## config.mk

```make
export PLATFORM = asap7
export DESIGN_NAME = jts16_rom_nslots_flat
export DESIGN_NICKNAME = d
export VERILOG_FILES = /design/src/rtl/jts16_sdram_pkg.sv /design/src/rtl/jts16_rom_nslots_if.sv /design/src/rtl/jts16_slot_cache.sv /design/src/rtl/jts16_rom_nslots.sv /design/src/flat_wrapper.sv
export SDC_FILE = /design/constraint.sdc
export NUM_CORES = 1
export LEC_CHECK = 0
export BUFFER_PORTS_ARGS = -buffer_cell BUFx4_ASAP7_75t_R
export CAP_MARGIN = 20
export CORE_ASPECT_RATIO = 1.1
export CORE_MARGIN = 2
export CORE_UTILIZATION = 48
export CORNER = BC
export CTS_CLUSTER_DIAMETER = 25
export DETAILED_ROUTE_END_ITERATION = 7
export GPL_TIMING_DRIVEN = 0
export HOLD_SLACK_MARGIN = 15.0
export PLACE_DENSITY = 0.78
export SYNTH_ARGS = -nofsm -noshare
export SYNTH_HDL_FRONTEND = slang
export SYNTH_SLANG_ARGS = --single-unit
```

## constraint.sdc

```tcl
# times in ps, capacitances in fF
create_clock -name clk -period 610 [get_ports clk]
set_clock_uncertainty 10 [all_clocks]
set_input_delay 61 -clock clk [delete_from_list [all_inputs] [get_ports clk]]
set_output_delay 61 -clock clk [all_outputs]
set_load 1 [all_outputs]
```

## src/rtl/jts16_sdram_pkg.sv

```systemverilog
// Shared definitions for the S16 SDRAM ROM bank front-ends: bank FSM
// state encoding, SDRAM lane geometry and slot-to-word address mapping.
package jts16_sdram_pkg;

  localparam int SDRAM_AW = 22;
  localparam int SDRAM_DW = 16;

  typedef enum logic [1:0] {
    IDLE      = 2'd0,
    WAIT_ACK  = 2'd1,
    WAIT_DATA = 2'd2
  } bank_state_e;

  // Map a slot address in DW-sized units to a 16-bit SDRAM word address,
  // wrapping modulo 2^22.
  function automatic logic [SDRAM_AW-1:0] word_addr(input logic [31:0] addr,
                                                   input int          dw);
    logic [31:0] w;
    case (dw)
      32:      w = addr << 1;
      16:      w = addr;
      default: w = addr >> 1;
    endcase
    return w[SDRAM_AW-1:0];
  endfunction

endpackage

```

## src/rtl/jts16_rom_nslots_if.sv

```systemverilog
// One ba_rd/ba_ack/ba_dst/ba_rdy read lane of the SDRAM controller.
// master: the ROM bank issuing requests; slave: the SDRAM controller.
interface jts16_rom_nslots_if;
  import jts16_sdram_pkg::*;

  logic [SDRAM_AW-1:0] addr;
  logic                req;
  logic                ack;
  logic                dst;
  logic                rdy;
  logic [SDRAM_DW-1:0] data_read;

  modport master (output addr, req, input ack, dst, rdy, data_read);
  modport slave  (input addr, req, output ack, dst, rdy, data_read);
endinterface

```

## src/rtl/jts16_slot_cache.sv

```systemverilog
// Single-entry last-word cache for one ROM client slot: tag/data/valid,
// hit compare, registered ok flag and, for 8-bit slots, byte select.
module jts16_slot_cache #(
  parameter int AW = 19,
  parameter int DW = 32
) (
  input  logic                             clk,
  input  logic                             rst_n,
  input  logic                             cs,
  input  logic                             clr,
  input  logic [AW-1:0]                    addr,
  input  logic                             fill_we,
  input  logic [AW-1:0]                    fill_addr,
  input  logic [((DW == 8) ? 16 : DW)-1:0] fill_data,
  output logic                             hit,
  output logic                             ok,
  output logic [DW-1:0]                    dout
);
  localparam int CW = (DW == 8) ? 16 : DW;

  logic          valid_q;
  logic [AW-1:0] tag_q;
  logic [CW-1:0] data_q;
  logic          ok_q;
  logic          tag_hit;
  logic          fill_hit;

  // Tag compare; 8-bit slots share one 16-bit word between two addresses.
  always_comb begin
    if (DW == 8) begin
      tag_hit  = (tag_q[AW-1:1]     == addr[AW-1:1]);
      fill_hit = (fill_addr[AW-1:1] == addr[AW-1:1]);
    end else begin
      tag_hit  = (tag_q     == addr);
      fill_hit = (fill_addr == addr);
    end
  end

  assign hit = valid_q && tag_hit;

  // Cache entry update; an invalidate wins over a simultaneous fill.
  // NOTE: a single entry per slot is plain flops, so it takes the async
  // reset; a RAM-backed array would be left unreset and guarded by valid.
  always_ff @(posedge clk or negedge rst_n) begin
    if (!rst_n) begin
      valid_q <= 1'b0;
      tag_q   <= '0;
      data_q  <= '0;
    end else if (clr) begin
      valid_q <= 1'b0;
    end else if (fill_we) begin
      valid_q <= 1'b1;
      tag_q   <= fill_addr;
      data_q  <= fill_data;
    end
  end

  // Registered ok: a fill landing this cycle decides on its own address,
  // otherwise the stored tag decides.
  always_ff @(posedge clk or negedge rst_n) begin
    if (!rst_n) ok_q <= 1'b0;
    else        ok_q <= cs && !clr && (fill_we ? fill_hit : hit);
  end

  assign ok = ok_q;

  if (DW == 8) begin : g_byte
    logic addr0_q;

    // Remember which byte the client asked for.
    always_ff @(posedge clk or negedge rst_n) begin
      if (!rst_n)  addr0_q <= 1'b0;
      else if (cs) addr0_q <= addr[0];
    end

    assign dout = addr0_q ? data_q[15:8] : data_q[7:0];
  end else begin : g_word
    assign dout = data_q;
  end

endmodule

```

## src/rtl/jts16_rom_nslots.sv

```systemverilog
// N-slot read-only SDRAM bank front-end: per-slot last-word caches, one
// arbiter/FSM issuing one burst at a time, offset adder, burst assembly.
// Optional build macro JTS16_ROM_RR_EN selects round-robin arbitration;
// otherwise fixed priority with slot 0 highest.
module jts16_rom_nslots
  import jts16_sdram_pkg::*;
#(
  parameter int                       NSLOTS  = 4,
  parameter int                       AW      = 19,
  parameter int                       DW      = 32,
  parameter logic [NSLOTS*SDRAM_AW-1:0] OFFSETS = '0
) (
  input  logic                     clk,
  input  logic                     rst_n,
  input  logic [NSLOTS-1:0]        slot_cs,
  input  logic [NSLOTS-1:0]        slot_clr,
  input  logic [NSLOTS*AW-1:0]     slot_addr,
  output logic [NSLOTS*DW-1:0]     slot_dout,
  output logic [NSLOTS-1:0]        slot_ok,
  jts16_rom_nslots_if.master       sdram
);
  localparam int SW = (NSLOTS > 1) ? $clog2(NSLOTS) : 1;
  localparam int CW = (DW == 8) ? SDRAM_DW : DW;

  bank_state_e         state_q, state_d;
  logic [SW-1:0]       sel_q;
  logic [SW-1:0]       pick;
  logic                pick_valid;
  logic [AW-1:0]       lat_addr_q;
  logic [SDRAM_AW-1:0] addr_q;
  logic                half_q;
  logic [15:0]         lo_q, hi_q;
  logic [15:0]         lo_v, hi_v;
  logic [CW-1:0]       fill_data;
  logic                load;
  logic                fill;
  logic [NSLOTS-1:0]   hit;
  logic [NSLOTS-1:0]   miss;
  logic [NSLOTS-1:0]   fill_we;

  assign miss = slot_cs & ~hit;

`ifdef JTS16_ROM_RR_EN
  logic [SW-1:0] last_q;
`endif

  // Arbiter: first missing slot, searching from the start slot upwards.
  always_comb begin
    int start;
    int idx;
    pick_valid = 1'b0;
    pick       = '0;
`ifdef JTS16_ROM_RR_EN
    start = int'(last_q) + 1;
    if (start >= NSLOTS) start = 0;
`else
    start = 0;
`endif
    for (int k = 0; k < NSLOTS; k++) begin
      idx = start + k;
      if (idx >= NSLOTS) idx = idx - NSLOTS;
      if (!pick_valid && miss[idx]) begin
        pick_valid = 1'b1;
        pick       = SW'(idx);
      end
    end
  end

  // Bank FSM state register.
  always_ff @(posedge clk or negedge rst_n) begin
    if (!rst_n) state_q <= IDLE;
    else        state_q <= state_d;
  end

  // Bank FSM next state and strobes.
  // NOTE: combinational blocks use blocking assignments and give every
  // output a default first, so no path can infer a latch.
  always_comb begin
    state_d = state_q;
    load    = 1'b0;
    fill    = 1'b0;
    case (state_q)
      IDLE: begin
        if (pick_valid) begin
          load    = 1'b1;
          state_d = WAIT_ACK;
        end
      end
      WAIT_ACK: begin
        if (sdram.ack) state_d = WAIT_DATA;
      end
      WAIT_DATA: begin
        if (sdram.rdy) begin
          fill    = 1'b1;
          state_d = IDLE;
        end
      end
      default: state_d = IDLE;
    endcase
  end

  // Latch the served slot, its address and the SDRAM word address.
  always_ff @(posedge clk or negedge rst_n) begin
    if (!rst_n) begin
      sel_q      <= '0;
      lat_addr_q <= '0;
      addr_q     <= '0;
    end else if (load) begin
      sel_q      <= pick;
      lat_addr_q <= slot_addr[int'(pick)*AW +: AW];
      addr_q     <= OFFSETS[int'(pick)*SDRAM_AW +: SDRAM_AW] +
                    word_addr(32'(slot_addr[int'(pick)*AW +: AW]), DW);
    end
  end

`ifdef JTS16_ROM_RR_EN
  // Remember the last slot served so the next search starts after it.
  always_ff @(posedge clk or negedge rst_n) begin
    if (!rst_n)    last_q <= SW'(NSLOTS - 1);
    else if (load) last_q <= pick;
  end
`endif

  // Burst word capture; 32-bit slots take the low half first.
  always_ff @(posedge clk or negedge rst_n) begin
    if (!rst_n) begin
      half_q <= 1'b0;
      lo_q   <= '0;
      hi_q   <= '0;
    end else if (state_q != WAIT_DATA) begin
      half_q <= 1'b0;
    end else if (sdram.dst) begin
      if (half_q) hi_q <= sdram.data_read;
      else        lo_q <= sdram.data_read;
      if (DW == 32) half_q <= ~half_q;
    end
  end

  // Fill word, including a data word arriving together with data_rdy.
  always_comb begin
    lo_v = (sdram.dst && !half_q) ? sdram.data_read : lo_q;
    hi_v = (sdram.dst &&  half_q) ? sdram.data_read : hi_q;
    if (DW == 32) fill_data = CW'({hi_v, lo_v});
    else          fill_data = CW'(lo_v);
  end

  assign sdram.req  = (state_q == WAIT_ACK);
  assign sdram.addr = addr_q;

  for (genvar i = 0; i < NSLOTS; i++) begin : g_slot
    assign fill_we[i] = fill && (sel_q == SW'(i));

    jts16_slot_cache #(
      .AW (AW),
      .DW (DW)
    ) u_cache (
      .clk       (clk),
      .rst_n     (rst_n),
      .cs        (slot_cs[i]),
      .clr       (slot_clr[i]),
      .addr      (slot_addr[i*AW +: AW]),
      .fill_we   (fill_we[i]),
      .fill_addr (lat_addr_q),
      .fill_data (fill_data),
      .hit       (hit[i]),
      .ok        (slot_ok[i]),
      .dout      (slot_dout[i*DW +: DW])
    );
  end

endmodule

```

## src/flat_wrapper.sv

```systemverilog
// flat-port wrapper written by rule: the top's interface ports become plain ports
module jts16_rom_nslots_flat import jts16_sdram_pkg::*;
#(
  parameter int                       NSLOTS  = 4,
  parameter int                       AW      = 19,
  parameter int                       DW      = 32,
  parameter logic [NSLOTS*SDRAM_AW-1:0] OFFSETS = '0
)
  (clk, rst_n, slot_cs, slot_clr, slot_addr, slot_dout, slot_ok, sdram_addr, sdram_req, sdram_ack, sdram_dst, sdram_rdy, sdram_data_read);
  jts16_rom_nslots_if sdram_i ();
  input  logic clk;
  input  logic rst_n;
  input  logic [NSLOTS-1:0] slot_cs;
  input  logic [NSLOTS-1:0] slot_clr;
  input  logic [NSLOTS*AW-1:0] slot_addr;
  output logic [NSLOTS*DW-1:0] slot_dout;
  output logic [NSLOTS-1:0] slot_ok;
  output wire logic [$bits(sdram_i.addr)-1:0] sdram_addr;
  output wire logic [$bits(sdram_i.req)-1:0] sdram_req;
  input wire logic [$bits(sdram_i.ack)-1:0] sdram_ack;
  input wire logic [$bits(sdram_i.dst)-1:0] sdram_dst;
  input wire logic [$bits(sdram_i.rdy)-1:0] sdram_rdy;
  input wire logic [$bits(sdram_i.data_read)-1:0] sdram_data_read;
  assign sdram_addr = sdram_i.addr;
  assign sdram_req = sdram_i.req;
  assign sdram_i.ack = sdram_ack;
  assign sdram_i.dst = sdram_dst;
  assign sdram_i.rdy = sdram_rdy;
  assign sdram_i.data_read = sdram_data_read;
  jts16_rom_nslots #(.NSLOTS(NSLOTS), .AW(AW), .DW(DW), .OFFSETS(OFFSETS)) u_core (.clk(clk), .rst_n(rst_n), .slot_cs(slot_cs), .slot_clr(slot_clr), .slot_addr(slot_addr), .slot_dout(slot_dout), .slot_ok(slot_ok), .sdram(sdram_i));
endmodule
```

Word level (Yosys, flattened, before mapping). Index checks and enable logic that the tools add are counted.

Register bits after elaboration: 290. Input port bits: 105. Word-level logic and storage cells: 127.

Add/sub/neg operators: 1. Multipliers: 2. Eq/ne operators: 17. Shifts and indexed selects: 2. Mux-type cells: 31. Bitwise operators: 8. Reduce and logical (&&, ||, !) cells: 43.

Operators by type and width (count): == test 19 bit (8); variable part select 88 x 32 -> 22 bit (first input constant) (1); variable part select 76 x 32 -> 19 bit (1); two-way mux 16 bit (2); two-way mux 1 bit (23); adder 22 x 20 -> 22 bit (1); logical AND 1 bit (21); two-way mux 2 bit (5); nonzero test 2 bit (5); AND reduction 3 bit (3); logical NOT 1 bit (8); AND reduction 2 bit (4); multiplier 2 x 5 -> 7 bit (second input constant) (1); == test 2 bit (second input constant) (3); multiplier 2 x 4 -> 6 bit (second input constant) (1); inverter 1 bit (6); case mux 2 bit (3 select lines) (1); bitwise AND 4 bit (1); == test 2 x 1 -> 1 bit (second input constant) (2); logical NOT 2 bit (2); != test 2 x 1 -> 1 bit (second input constant) (2); != test 2 bit (second input constant) (2); inverter 4 bit (1).

Logic depth before layout (Yosys ltp). Gate-level depths: netlist of the first run.

Depth in word-level cells: 17. Gate-level depth with buffers: 9. Mapped depth without buffers: 7.

By module. A second synthesis of the first run with hierarchy kept.

Cell total of the unflattened synthesis: 1493. Area, all modules: 211.439 µm².

By module, submodules not included: jts16_slot_cache (instances 4, cells each 274, area an instance 39.774 µm², seq. area each 20.091 µm²); jts16_rom_nslots (instances 1, cells each 397, area an instance 52.342 µm², seq. area each 21.228 µm²).

Least setup slack after synthesis of the first run. Ideal clock, no wire load.

Path kind: input-to-reg. From: input port slot_addr[71]. To: register u_core.addr_q[17], in the netlist u_core.sdram.addr[17]. Arrival: 246.0 ps. Path slack: 339.2 ps. Cell stages on the path: 9. Cell sequence: XOR2x2 AND5x1 AND4x1 AO21x1 BUFx3 AND2x2 BUFx3 OR4x1 OA211x2.

Cells in the longest elaborated chain, start to end: 9. Elaborated cells between the ends (all ways): 14.

Ends and longest elaborated chain: from (decl) (RTL line flat_wrapper.sv:15) `input logic [NSLOTS*AW-1:0] slot_addr;`; == test 19 bit (RTL line jts16_slot_cache.sv:34) `tag_hit = (tag_q == addr);`; logical AND 1 bit (RTL line jts16_slot_cache.sv:39) `assign hit = valid_q && tag_hit;`; inverter 4 bit (RTL line jts16_rom_nslots.sv:41) `assign miss = slot_cs & ~hit;`; bitwise AND 4 bit (RTL line jts16_rom_nslots.sv:41); logical AND 1 bit (RTL line jts16_rom_nslots.sv:62) `if (!pick_valid && miss[idx]) begin`; two-way mux 2 bit (RTL line jts16_rom_nslots.sv:62); multiplier 2 x 5 -> 7 bit or multiplier 2 x 4 -> 6 bit (tied branches) (RTL line jts16_rom_nslots.sv:112, jts16_rom_nslots.sv:111); variable part select 76 x 32 -> 19 bit or variable part select 88 x 32 -> 22 bit (tied branches) (RTL line jts16_rom_nslots.sv:112, jts16_rom_nslots.sv:111); adder 22 x 20 -> 22 bit (RTL line jts16_rom_nslots.sv:111) `addr_q <= OFFSETS[int'(pick)*SDRAM_AW +: SDRAM_AW] +`; to (signal assigned) (RTL line jts16_rom_nslots.sv:111); to (decl) (RTL line jts16_rom_nslots.sv:30) `logic [SDRAM_AW-1:0] addr_q;`.

Several ways; a longest one is shown, not always the timed one. A chain may end at the register's enable or synchronous reset.

Worst setup path after layout of the first run.
From: register u_core.state_q[0]. To: register u_core.g_slot[2].u_cache.tag_q[12].

Cells in the longest elaborated chain, start to end: 4.

Ends and longest elaborated chain: from (decl) (RTL line jts16_rom_nslots.sv:25) `bank_state_e state_q, state_d;`; from (signal assigned) (RTL line jts16_rom_nslots.sv:72) `else state_q <= state_d;`; == test 2 bit (RTL line jts16_rom_nslots.sv:82) `case (state_q)`; two-way mux 1 bit (RTL line jts16_rom_nslots.sv:82); logical AND 1 bit (RTL line jts16_rom_nslots.sv:151) `assign fill_we[i] = fill && (sel_q == SW'(i));`; AND reduction 2 bit (no source line); to (signal assigned) (RTL line jts16_slot_cache.sv:53) `tag_q <= fill_addr;`; to (decl) (RTL line jts16_slot_cache.sv:22) `logic [AW-1:0] tag_q;`.

No other way between the ends.

==> impl_metrics.prom, run 1 <==
# TYPE chip_impl_metric gauge
chip_impl_metric{name="cts-resized-gates",unit=""} 0
chip_impl_metric{name="floorplan.die_area",unit="sq um"} 650
chip_impl_metric{name="dr_total_vias",unit=""} 17300
chip_impl_metric{name="ys.warnings.count",unit=""} 1
chip_impl_metric{name="htree_levels",unit=""} 1
chip_impl_metric{name="synth_area_per_cell",unit="sq um"} 0.147
chip_impl_info{name="status",value="finished clean"} 1
chip_impl_metric{name="grt_first_pass_wirelength",unit="microns"} 9600
chip_impl_metric{name="cap_viol_max_count",unit=""} 0
chip_impl_metric{name="part_of_the_yosys_area_used_for_sequential_elements",unit="%"} 45.8
chip_impl_metric{name="clock_latency",unit="ps"} 69
chip_impl_metric{name="area.growth.synth_to_final",unit="%"} 24.1
chip_impl_metric{name="slew_limit_fails",unit=""} 0
chip_impl_metric{name="overflow",unit=""} 0
chip_impl_metric{name="worst_slew_pin_slew",unit="ps"} 285
chip_impl_metric{name="post-route-drc-count",unit=""} 0
chip_impl_metric{name="cts-buffers-inserted",unit=""} 16
chip_impl_metric{name="timing.slew.headroom",unit="%"} 11.0
chip_impl_metric{name="std_cell_rows",unit=""} 82
chip_impl_metric{name="layout_worst_path_cycle_share",unit="%"} 49.6
chip_impl_metric{name="design.portCount",unit=""} 260
chip_impl_metric{name="post-dp-hpwl",unit="microns"} 5120
chip_impl_info{name="setup.worst_path.start_class",value="flop"} 1
chip_impl_metric{name="start_util",unit="%"} 49.0
chip_impl_metric{name="power.leakage",unit="nW"} 161
chip_impl_metric{name="die_span_in_x",unit="microns"} 24.5
chip_impl_metric{name="async_reset_ff_share",unit="%"} 100
chip_impl_info{name="end_kind",value="flop"} 1
chip_impl_metric{name="final-setup-viol-count",unit=""} 0
chip_impl_metric{name="drt_iter0_drc",unit=""} 337
chip_impl_metric{name="grt_max_degree",unit=""} 96
chip_impl_metric{name="viasPerCell",unit=""} 7.63
chip_impl_metric{name="die_boundary_height",unit="microns"} 26.5
chip_impl_metric{name="worst-endpoint-arrival",unit="ps"} 345
chip_impl_metric{name="totalNegativeSetupSlack",unit="ps"} 0
chip_impl_metric{name="fin_area",unit="sq um"} 275
chip_impl_info{name="synth_flop_cell",value="DFFASRHQNx1_ASAP7_75t_R"} 1
chip_impl_info{name="rsz0062_at_grt",value="no"} 1
chip_impl_metric{name="netlist_instances",unit=""} 1506
chip_impl_metric{name="fp.coreArea",unit="sq um"} 452
chip_impl_metric{name="synth.distinct_cells",unit=""} 37
chip_impl_metric{name="clock_sinks",unit=""} 268
chip_impl_metric{name="clk_pin_slew",unit="ps"} 14
chip_impl_metric{name="cp_max_fo",unit=""} 10
chip_impl_metric{name="n_antenna_cell",unit=""} 0
chip_impl_info{name="commonest_cells_after_routing_fill_and_taps_aside",value="DFFASRHQNx1_ASAP7_75t_R (268), TIEHIx1_ASAP7_75t_R (268), BUFx4_ASAP7_75t_R (253), OA21x2_ASAP7_75t_R (225), INVx1_ASAP7_75t_R (188)"} 1
chip_impl_metric{name="timing.final.hold_violations",unit=""} 0
chip_impl_info{name="criticalPathCategory",value="flop to flop"} 1
chip_impl_metric{name="fillCellCount",unit=""} 2329
chip_impl_metric{name="cts_buffer_depth",unit=""} 3
chip_impl_metric{name="ir_drop",unit="mV"} 4.62
chip_impl_metric{name="synth_seq_cells",unit=""} 268
chip_impl_metric{name="track_usage",unit="%"} 12.0
chip_impl_metric{name="post-route-min-period",unit="ps"} 303
chip_impl_metric{name="first_global_vias",unit=""} 15100
chip_impl_metric{name="antenna_violating_nets_post_route",unit=""} 0
chip_impl_metric{name="port-buffer-count",unit=""} 254
chip_impl_metric{name="power.density",unit="nW/um^2"} 11600
chip_impl_metric{name="cp.required",unit="ps"} 652
chip_impl_metric{name="place_congestion",unit=""} 0.630
chip_impl_metric{name="max_freq",unit="MHz"} 3300
chip_impl_info{name="tritoncts_clock_tree",value="built"} 1
chip_impl_info{name="cts-root-buf",value="BUFx8_ASAP7_75t_R"} 1
chip_impl_info{name="type_of_the_tightest_min_delay_check",value="input port to flop"} 1
chip_impl_metric{name="post_route_cells_drive_above_1_share",unit="%"} 41.7
chip_impl_metric{name="post_drt_wl_per_cell",unit="microns"} 2.97
chip_impl_metric{name="detail_route.first_pass.iterations",unit=""} 6
chip_impl_metric{name="drt_wl_total",unit="microns"} 6710
chip_impl_metric{name="placed_area",unit="sq um"} 265
chip_impl_metric{name="netlist_area",unit="sq um"} 222
chip_impl_metric{name="post_layout_net_count",unit=""} 2193
chip_impl_metric{name="cts_setup_buffers",unit=""} 0
final cells by class:
| cell class | instances | area [sq um] | area share (%) |
|---|---|---|---|
| Tie cell | 271 | 11.9 | 4.31 |
| Sequential cell | 268 | 102 | 36.9 |
| Inverter | 188 | 8.22 | 2.99 |
| Clock buffer | 22 | 6.07 | 2.21 |
| Buffer | 112 | 8.60 | 3.13 |
| Multi-Input combinational cell | 936 | 103 | 37.5 |
| Clock inverter | 6 | 1.02 | 0.371 |
| Tap cell | 164 | 4.78 | 1.74 |
| Timing Repair Buffer | 295 | 29.7 | 10.8 |
final timing paths:
path                       depth (start not counted)  slack (ps)                             start                            endpoint
max reg2reg                                        9         307                 u_core.state_q[0]  u_core.g_slot[2].u_cache.tag_q[12]
max in group asynchronous                          6         378                             rst_n   u_core.g_slot[3].u_cache.dout[17]
min reg2reg                                        1          29  u_core.g_slot[1].u_cache.valid_q    u_core.g_slot[1].u_cache.valid_q
min                                                3          18               sdram_data_read[13]                     u_core.lo_q[13]
max                                                9         307                 u_core.state_q[0]  u_core.g_slot[2].u_cache.tag_q[12]
min in group asynchronous                          4          18                             rst_n   u_core.g_slot[0].u_cache.tag_q[5]
worst max-delay path: stages (launching register included):
cell and delay, ps:
DFFASRHQNx1_ASAP7_75t_R 51, INVx1_ASAP7_75t_R 13, NOR2x1_ASAP7_75t_R 19, AND3x1_ASAP7_75t_R 28, NAND2x1_ASAP7_75t_R 32, OR2x2_ASAP7_75t_R 31, BUFx2_ASAP7_75t_R 29, BUFx2_ASAP7_75t_R 36
NAND2x1_ASAP7_75t_R 13, OA21x2_ASAP7_75t_R 17
kinds of logic after synthesis:
| kind of cell | count (synthesis) | synth area share (%) |
|---|---|---|
| AO/OA/AOI/OAI | 392 | 20.7 |
| XOR/XNOR | 117 | 8.47 |
| buffers and inverters | 300 | 7.59 |
| flip-flops | 268 | 45.8 |
| other | 2 | 0.0395 |
| AND/OR/NAND/NOR | 427 | 17.4 |
layer usage:
metal / track usage [%] / up-vias / routed length [microns]
M4: 5.64 / 204 / 1240
M1: - / 5840 / -
M3: 24.2 / 1683 / 3200
M2: 26.7 / 9530 / 2060
M5: 2.18 / 8 / 206
M6: 0 / 0 / 10
M7: 0 / - / 0
cells in the mapped netlist, drive strengths merged, types with 23 or more instances:
master,count,area share [%]
AND3,24,0.95
BUF,112,3.9
NAND2,155,6.1
INV,188,3.7
NOR2,77,3.0
XNOR2,94,6.8
OR2,27,1.1
XOR2,23,1.7
AO21,54,2.1
OA21,225,10
OR4,42,1.9
DFFASRHQN,268,46
OR3,68,2.7
what timing repair did:
item / in CTS / in global routing
hold endpoints to repair: 124 / 1
hold buffers: 37 / 1
endpoints found under the setup margin: 0 / 0
through the flow:
stage | hold slack (ps) | worst slack, ps | cells | total power [mW] | util, %
4_1_cts | 16.3 | 311 | 2261 | 3.20 | 60.8
3_5_place_dp | 29.0 | 300 | 2196 | 2.66 | 58.7
6_report | 17.9 | 307 | 2262 | 3.20 | 60.8
5_1_grt | 15.4 | 300 | 2262 | 3.28 | 60.8
2_1_floorplan | 26.6 | 339 | 1775 | 2.17 | -
3_3_place_gp | 28.4 | 302 | 2193 | 2.64 | 58.4
registers in the layout, indices dropped and copies added (netlist names):
register and count:
u_core.g_slot.u_cache.dout 128, u_core.g_slot.u_cache.ok 4, u_core.g_slot.u_cache.tag_q 76, u_core.g_slot.u_cache.valid_q 4
u_core.half_q 1, u_core.hi_q 16, u_core.lo_q 16, u_core.sdram.addr 19
u_core.sel_q 2, u_core.state_q 2
report_power, final:
part	leakage [nW]	total [mW]	switching [mW]	internal [mW]
Sequential	32.5	1.16	0.164	0.994
Clock	6.48	0.536	0.249	0.287
Combinational	122	1.51	0.665	0.842
Total	161	3.20	1.08	2.12
Note: power is estimated with default switching activity, not from simulation.
==> run 2: changes to the inputs <==
==> constraint.sdc (replaced) <==
# times in ps, capacitances in fF
create_clock -name clk -period 320 [get_ports clk]
set_clock_uncertainty 10 [all_clocks]
set_input_delay 32 -clock clk [delete_from_list [all_inputs] [get_ports clk]]
set_output_delay 32 -clock clk [all_outputs]
set_load 1 [all_outputs]
==> run 2 against run 1 <==
Net effect:
- total power increased by 94%
- sequential power grew 91%
- critical path depth stayed put
- register-to-register slack got worse by 290 ps
- final cell count grew 5.6%
- die area is the same
- combinational power up 97%
- largest power group unchanged
- worst setup slack worse by 290 ps
- count of clock-buffer cells in the layout unchanged
==> impl_metrics.prom, run 2 (same netlist as run 1, synthesis figures left out) <==
# TYPE chip_impl_metric gauge
chip_impl_metric{name="post_cts_hold_buffer_count",unit=""} 162
chip_impl_metric{name="post-route-drc-count",unit=""} 0
chip_impl_info{name="criticalPathCategory",value="flop to flop"} 1
chip_impl_metric{name="swShare",unit="%"} 33.7
chip_impl_metric{name="dr_total_vias",unit=""} 18100
chip_impl_metric{name="proportion_of_power_drawn_by_the_clock_network",unit="%"} 16.5
chip_impl_info{name="commonest_cells_after_routing_fill_and_taps_aside",value="DFFASRHQNx1_ASAP7_75t_R (268), TIEHIx1_ASAP7_75t_R (268), BUFx2_ASAP7_75t_R (266), BUFx4_ASAP7_75t_R (253), OA21x2_ASAP7_75t_R (225)"} 1
chip_impl_metric{name="first_global_vias",unit=""} 15900
chip_impl_metric{name="cts_buffer_depth",unit=""} 3
chip_impl_metric{name="p_sw",unit="mW"} 2.09
chip_impl_metric{name="power.leakage",unit="nW"} 168
chip_impl_metric{name="die_span_in_x",unit="microns"} 24.5
chip_impl_metric{name="grt_max_degree",unit=""} 96
chip_impl_metric{name="final-setup-viol-count",unit=""} 0
chip_impl_metric{name="wl_m4",unit="microns"} 1310
chip_impl_metric{name="floorplan.die_area",unit="sq um"} 650
chip_impl_metric{name="cellInternalPower",unit="mW"} 4.11
chip_impl_info{name="timing.critical_path.to",value="u_core.g_slot[2].u_cache.tag_q[12]"} 1
chip_impl_info{name="rsz0062_at_grt",value="no"} 1
chip_impl_metric{name="port-buffer-count",unit=""} 254
chip_impl_metric{name="clk_pin_slew",unit="ps"} 18
chip_impl_metric{name="place_congestion",unit=""} 0.630
chip_impl_metric{name="grt_first_pass_wirelength",unit="microns"} 10000
chip_impl_metric{name="cts_setup_buffers",unit=""} 0
chip_impl_metric{name="post_route_cells_drive_above_1_share",unit="%"} 45.0
chip_impl_metric{name="cp.required",unit="ps"} 362
chip_impl_metric{name="start_util",unit="%"} 49.0
chip_impl_metric{name="power.density",unit="nW/um^2"} 21800
chip_impl_info{name="status",value="finished clean"} 1
chip_impl_metric{name="drt_iter0_drc",unit=""} 394
chip_impl_metric{name="wire_length_on_m3",unit="microns"} 3380
chip_impl_metric{name="cts-buffers-inserted",unit=""} 16
chip_impl_info{name="regToRegEndpoint",value="u_core.g_slot[2].u_cache.tag_q[12]"} 1
chip_impl_info{name="cts-root-buf",value="BUFx8_ASAP7_75t_R"} 1
chip_impl_info{name="setup.worst_path.start_class",value="flop"} 1
chip_impl_metric{name="cap_viol_max_count",unit=""} 0
chip_impl_metric{name="antenna_violating_nets_post_route",unit=""} 0
chip_impl_metric{name="power.sequential.fraction",unit="%"} 35.6
chip_impl_metric{name="fin_area",unit="sq um"} 284
chip_impl_metric{name="detail_route.first_pass.iterations",unit=""} 4
chip_impl_metric{name="clock_latency",unit="ps"} 67
chip_impl_metric{name="ir_drop",unit="mV"} 8.85
chip_impl_metric{name="post-dp-hpwl",unit="microns"} 5120
chip_impl_info{name="worstReg2RegStart",value="u_core.state_q[0]"} 1
chip_impl_metric{name="r2r_setup_slack",unit="ps"} 18
chip_impl_metric{name="part_of_the_power_in_combinational_logic",unit="%"} 47.8
chip_impl_info{name="tritoncts_clock_tree",value="built"} 1
chip_impl_metric{name="totalNegativeSetupSlack",unit="ps"} 0
chip_impl_metric{name="post-route-min-period",unit="ps"} 302
chip_impl_metric{name="area.growth.synth_to_final",unit="%"} 28.3
chip_impl_metric{name="reg2regPathDepth",unit=""} 9
chip_impl_metric{name="n_antenna_cell",unit=""} 0
chip_impl_metric{name="max_ffs_per_register",unit=""} 128
chip_impl_metric{name="max_freq",unit="MHz"} 3310
chip_impl_metric{name="cp_max_fo",unit=""} 10
chip_impl_metric{name="clock_sinks",unit=""} 268
chip_impl_metric{name="track_usage",unit="%"} 12.5
chip_impl_metric{name="viasPerCell",unit=""} 7.56
chip_impl_metric{name="die_boundary_height",unit="microns"} 26.5
chip_impl_metric{name="htree_levels",unit=""} 1
chip_impl_info{name="type_of_the_tightest_min_delay_check",value="input port to flop"} 1
chip_impl_info{name="end_kind",value="flop"} 1
chip_impl_metric{name="layout_worst_path_cycle_share",unit="%"} 94.3
chip_impl_metric{name="m2_length",unit="microns"} 2060
chip_impl_metric{name="fin_util",unit="%"} 62.9
chip_impl_metric{name="timing.slew.headroom",unit="%"} 3.53
chip_impl_metric{name="overflow",unit=""} 0
chip_impl_metric{name="slew_limit_fails",unit=""} 0
chip_impl_metric{name="post_layout_net_count",unit=""} 2320
chip_impl_metric{name="worst_slew_pin_slew",unit="ps"} 309
chip_impl_metric{name="timing.final.hold_violations",unit=""} 0
chip_impl_metric{name="worst-endpoint-arrival",unit="ps"} 344
chip_impl_metric{name="drt_wl_total",unit="microns"} 6980
chip_impl_metric{name="placed_area",unit="sq um"} 265
chip_impl_info{name="worstSetupStartpoint",value="u_core.state_q[0]"} 1
chip_impl_metric{name="hold_ws",unit="ps"} 16.3
chip_impl_metric{name="design_power_total",unit="mW"} 6.20
chip_impl_metric{name="post_drt_wl_per_cell",unit="microns"} 2.92
chip_impl_metric{name="fp.coreArea",unit="sq um"} 452
chip_impl_metric{name="design.portCount",unit=""} 260
chip_impl_metric{name="std_cell_rows",unit=""} 82
==> run 2: layout make-up <==
class / count / area (sq um)
tap: 164 / 4.78
timing repair buffer: 422 / 39.1
fill: 2257 / 168
sequential: 268 / 102
inverter: 188 / 8.22
buffer: 112 / 8.60
multi-input combinational: 936 / 103
clock buffer: 22 / 6.07
tie: 271 / 11.9
clock inverter: 6 / 1.02
==> run 2: worst min-delay path by stage <==
stage | from | to | cells past startpoint
2_1_floorplan | rst_n | u_core.g_slot[0].u_cache.dout[0] | 0
3_3_place_gp | u_core.g_slot[1].u_cache.valid_q | u_core.g_slot[1].u_cache.valid_q | 1
3_5_place_dp | u_core.g_slot[1].u_cache.valid_q | u_core.g_slot[1].u_cache.valid_q | 1
4_1_cts | slot_clr[3] | u_core.g_slot[3].u_cache.valid_q | 6
5_1_grt | slot_addr[24] | u_core.sdram.addr[6] | 5
6_report | slot_addr[28] | u_core.g_slot[1].u_cache.ok | 5
==> run 2: routing by layer <==
layer / GRT usage (%) / up-vias / share of wire, %
M7: 0 / - / 0
M6: 0 / 0 / 0.086
M5: 2.37 / 10 / 3.1
M4: 5.67 / 243 / 19
M3: 25.6 / 1821 / 48
M2: 27.3 / 9892 / 30
M1: - / 6094 / -
==> run 2: critical path, cell delays in order (launching register included) <==
cell and delay [ps]:
DFFASRHQNx1_ASAP7_75t_R 51, INVx1_ASAP7_75t_R 13, NOR2x1_ASAP7_75t_R 20, AND3x1_ASAP7_75t_R 28, NAND2x1_ASAP7_75t_R 32, OR2x2_ASAP7_75t_R 30, BUFx2_ASAP7_75t_R 29, BUFx2_ASAP7_75t_R 36
NAND2x1_ASAP7_75t_R 13, OA21x2_ASAP7_75t_R 17
==> run 2: power by group through the flow <==
| stage | sequential [mW] | combinational (mW) | clock [mW] |
|---|---|---|---|
| floorplan | 2.19 | 1.95 | 0 |
| global placement | 2.24 | 2.80 | 0 |
| detailed placement | 2.23 | 2.83 | 0 |
| CTS | 2.20 | 2.94 | 1.03 |
| global route | 2.23 | 3.06 | 1.06 |
| finish | 2.21 | 2.97 | 1.03 |
==> run 2: through the flow <==
step                      std cells  worst slack (ps)
after floorplan                1775              62.8
after global placement         2193              26.1
after detailed placement       2196              24.7
after CTS                      2386              20.8
after global routing           2389              9.55
final                          2389              18.2
==> run 3: changes to the inputs <==
--- a/config.mk
+++ b/config.mk
@@ -16,6 +16,7 @@
 export GPL_TIMING_DRIVEN = 0
 export HOLD_SLACK_MARGIN = 15.0
 export PLACE_DENSITY = 0.78
+export RECOVER_POWER = 25
 export SYNTH_ARGS = -nofsm -noshare
 export SYNTH_HDL_FRONTEND = slang
 export SYNTH_SLANG_ARGS = --single-unit
==> run 3 against run 2 <==
Net effect:
- first-iteration DRC count fell by 7.6%
- utilization fell by 0.087 points
- die area did not move
- fmax fell by 0.23%
- largest cell class unchanged
- global-route usage did not move
- the flow now finishes with violations (max-capacitance violations, max-slew violations)
- non-clock buffer count did not move
- worst hold slack improved by 1.6 ps
- largest power group unchanged
- critical path depth did not move
- combinational power barely moved
- cell area fell by 0.14%
==> impl_metrics.prom, run 3 (same netlist as run 1, synthesis figures left out) <==
# TYPE chip_impl_metric gauge
chip_impl_metric{name="wl_m4",unit="microns"} 1300
chip_impl_info{name="rsz0062_at_grt",value="no"} 1
chip_impl_metric{name="grt_max_degree",unit=""} 96
chip_impl_metric{name="cts-buffers-inserted",unit=""} 16
chip_impl_info{name="setup.worst_path.start_class",value="flop"} 1
chip_impl_metric{name="layout_worst_path_cycle_share",unit="%"} 94.5
chip_impl_metric{name="reg2regPathDepth",unit=""} 9
chip_impl_metric{name="place_congestion",unit=""} 0.630
chip_impl_metric{name="power.density",unit="nW/um^2"} 21800
chip_impl_info{name="criticalPathCategory",value="flop to flop"} 1
chip_impl_metric{name="antenna_violating_nets_post_route",unit=""} 0
chip_impl_info{name="critical-path-top-delay-family",value="simple AND/OR/NAND/NOR gates"} 1
chip_impl_metric{name="post_drt_wl_per_cell",unit="microns"} 2.92
chip_impl_info{name="holdPathEnd",value="u_core.sdram.addr[6]"} 1
chip_impl_metric{name="design_power_total",unit="mW"} 6.20
chip_impl_metric{name="std_cell_rows",unit=""} 82
chip_impl_info{name="tritoncts_clock_tree",value="built"} 1
chip_impl_metric{name="detail_route.first_pass.iterations",unit=""} 4
chip_impl_metric{name="cp_max_fo",unit=""} 10
chip_impl_metric{name="clk_pin_slew",unit="ps"} 16
chip_impl_metric{name="first_global_vias",unit=""} 15900
chip_impl_metric{name="worstHoldPathCells",unit=""} 5
chip_impl_metric{name="critPathBufInv",unit=""} 3
chip_impl_metric{name="ir_drop",unit="mV"} 8.85
chip_impl_metric{name="fin_util",unit="%"} 62.8
chip_impl_info{name="violations_in_the_final_reports",value="max-capacitance violations, max-slew violations"} 1
chip_impl_info{name="cts-root-buf",value="BUFx8_ASAP7_75t_R"} 1
chip_impl_metric{name="die_boundary_height",unit="microns"} 26.5
chip_impl_metric{name="viasPerCell",unit=""} 7.54
chip_impl_info{name="timing.hold.worst.start",value="slot_addr[24]"} 1
chip_impl_info{name="status",value="complete, but fails checks"} 1
chip_impl_info{name="critical_path.cell_chain",value="INVx1 -> NOR2x1 -> AND3x1 -> NAND2x1 -> OR2x2 -> BUFx2 -> BUFx2 -> NAND2x1 -> OA21x2"} 1
chip_impl_metric{name="max_ffs_per_register",unit=""} 128
chip_impl_metric{name="track_usage",unit="%"} 12.5
chip_impl_metric{name="design.portCount",unit=""} 260
chip_impl_metric{name="post-dp-hpwl",unit="microns"} 5120
chip_impl_info{name="cpMaxStageDelayCell",value="DFFASRHQNx1_ASAP7_75t_R"} 1
chip_impl_metric{name="final-setup-viol-count",unit=""} 0
chip_impl_metric{name="cts_buffer_depth",unit=""} 3
chip_impl_metric{name="totalNegativeSetupSlack",unit="ps"} 0
chip_impl_metric{name="fp.coreArea",unit="sq um"} 452
chip_impl_metric{name="area.growth.synth_to_final",unit="%"} 28.1
chip_impl_metric{name="worst-endpoint-arrival",unit="ps"} 344
chip_impl_metric{name="fillCellCount",unit=""} 2258
chip_impl_metric{name="post-route-min-period",unit="ps"} 303
chip_impl_metric{name="m2_length",unit="microns"} 2060
chip_impl_metric{name="timing.slew.headroom",unit="%"} -29.9
chip_impl_metric{name="cap_viol_max_count",unit=""} 1
chip_impl_metric{name="post_cts_hold_buffer_count",unit=""} 162
chip_impl_metric{name="clock_latency",unit="ps"} 69
chip_impl_metric{name="cp.required",unit="ps"} 362
chip_impl_metric{name="htree_levels",unit=""} 1
chip_impl_metric{name="power.leakage",unit="nW"} 167
chip_impl_metric{name="post-route-drc-count",unit=""} 0
chip_impl_info{name="commonest_cells_after_routing_fill_and_taps_aside",value="BUFx2_ASAP7_75t_R (268), DFFASRHQNx1_ASAP7_75t_R (268), TIEHIx1_ASAP7_75t_R (268), BUFx4_ASAP7_75t_R (254), OA21x2_ASAP7_75t_R (225)"} 1
chip_impl_metric{name="clock_sinks",unit=""} 268
chip_impl_metric{name="worst_slew_pin_slew",unit="ps"} 416
chip_impl_metric{name="cts_setup_buffers",unit=""} 0
chip_impl_metric{name="cpPeakStageDelay",unit="ps"} 51
chip_impl_metric{name="r2r_setup_slack",unit="ps"} 17
chip_impl_metric{name="wire_length_on_m3",unit="microns"} 3370
chip_impl_metric{name="port-buffer-count",unit=""} 254
chip_impl_metric{name="n_antenna_cell",unit=""} 0
chip_impl_metric{name="die_span_in_x",unit="microns"} 24.5
chip_impl_metric{name="slew_limit_fails",unit=""} 159
chip_impl_info{name="worstReg2RegStart",value="u_core.state_q[0]"} 1
chip_impl_info{name="end_kind",value="flop"} 1
chip_impl_metric{name="timing.critical_path.depth",unit=""} 9
chip_impl_metric{name="drt_iter0_drc",unit=""} 364
chip_impl_metric{name="post_route_cells_drive_above_1_share",unit="%"} 45.0
chip_impl_metric{name="floorplan.die_area",unit="sq um"} 650
chip_impl_metric{name="timing.final.hold_violations",unit=""} 0
chip_impl_metric{name="post_layout_net_count",unit=""} 2320
chip_impl_metric{name="max_freq",unit="MHz"} 3310
chip_impl_metric{name="start_util",unit="%"} 49.0
chip_impl_metric{name="grt_first_pass_wirelength",unit="microns"} 10000
chip_impl_metric{name="dr_total_vias",unit=""} 18000
chip_impl_metric{name="overflow",unit=""} 0
chip_impl_metric{name="drt_wl_total",unit="microns"} 6970
chip_impl_info{name="regToRegEndpoint",value="u_core.g_slot[2].u_cache.tag_q[12]"} 1
chip_impl_info{name="type_of_the_tightest_min_delay_check",value="input port to flop"} 1
==> run 3: cell types whose count changed in the layout (fill, tap and decap cells not counted) <==
cell	change
BUFx8_ASAP7_75t_R	-1
BUFx16f_ASAP7_75t_R	-1
BUFx6f_ASAP7_75t_R	-1
BUFx2_ASAP7_75t_R	+2
BUFx4_ASAP7_75t_R	+1
==> run 3: power by group <==
group | internal [mW] | switching, mW | total (mW)
sequential | 1.90 | 0.314 | 2.21
combinational | 1.67 | 1.30 | 2.96
clock | 0.547 | 0.479 | 1.03
==> run 3: routing by layer <==
layer / GRT usage, % / vias up / share of wire (%)
M5: 2.37 / 10 / 3.3
M4: 5.67 / 249 / 19
M2: 27.3 / 9863 / 30
M6: 0 / 0 / 0.043
M7: 0 / - / 0
M1: - / 6094 / -
M3: 25.6 / 1791 / 48
==> run 3: area by class of cell <==
class,instances,area (sq um),share of cell area [%]
clock buffers,22,6.07,2.14
multi-input cells,936,103,36.3
inverters,188,8.22,2.90
clock inverters,6,1.02,0.359
tie cells,271,11.9,4.17
well taps,164,4.78,1.68
repair buffers,422,38.7,13.6
flip-flops and latches,268,102,35.8
plain buffers,112,8.60,3.03
==> run 3: how the worst max path moves through the flow <==
stage | startpoint | endpoint
final | u_core.state_q[0] | u_core.g_slot[2].u_cache.tag_q[12]
after global routing | u_core.state_q[0] | u_core.g_slot[2].u_cache.tag_q[15]
after CTS | u_core.state_q[0] | u_core.g_slot[2].u_cache.tag_q[15]
after detailed placement | u_core.state_q[0] | u_core.g_slot[2].u_cache.tag_q[15]
after global placement | u_core.state_q[0] | u_core.g_slot[2].u_cache.tag_q[12]
after floorplan | u_core.g_slot[3].u_cache.tag_q[14] | u_core.sdram.addr[17]
==> run 3: worst register-to-register path, stage delays in order, from the launching register on <==
cell	delay, ps
DFFASRHQNx1_ASAP7_75t_R	51
INVx1_ASAP7_75t_R	14
NOR2x1_ASAP7_75t_R	20
AND3x1_ASAP7_75t_R	28
NAND2x1_ASAP7_75t_R	32
OR2x2_ASAP7_75t_R	32
BUFx2_ASAP7_75t_R	29
BUFx2_ASAP7_75t_R	38
NAND2x1_ASAP7_75t_R	17
OA21x2_ASAP7_75t_R	17
==> run 3: through the flow <==
step	hold slack, ps	instances	setup slack (ps)	area (sq um)
after global routing	15.1	2389	9.55	284
after CTS	15.3	2386	20.8	284
final	17.9	2389	17.5	284
after global placement	28.4	2193	26.1	264
after detailed placement	29.0	2196	24.7	265
after floorplan	5.10	1775	62.8	233
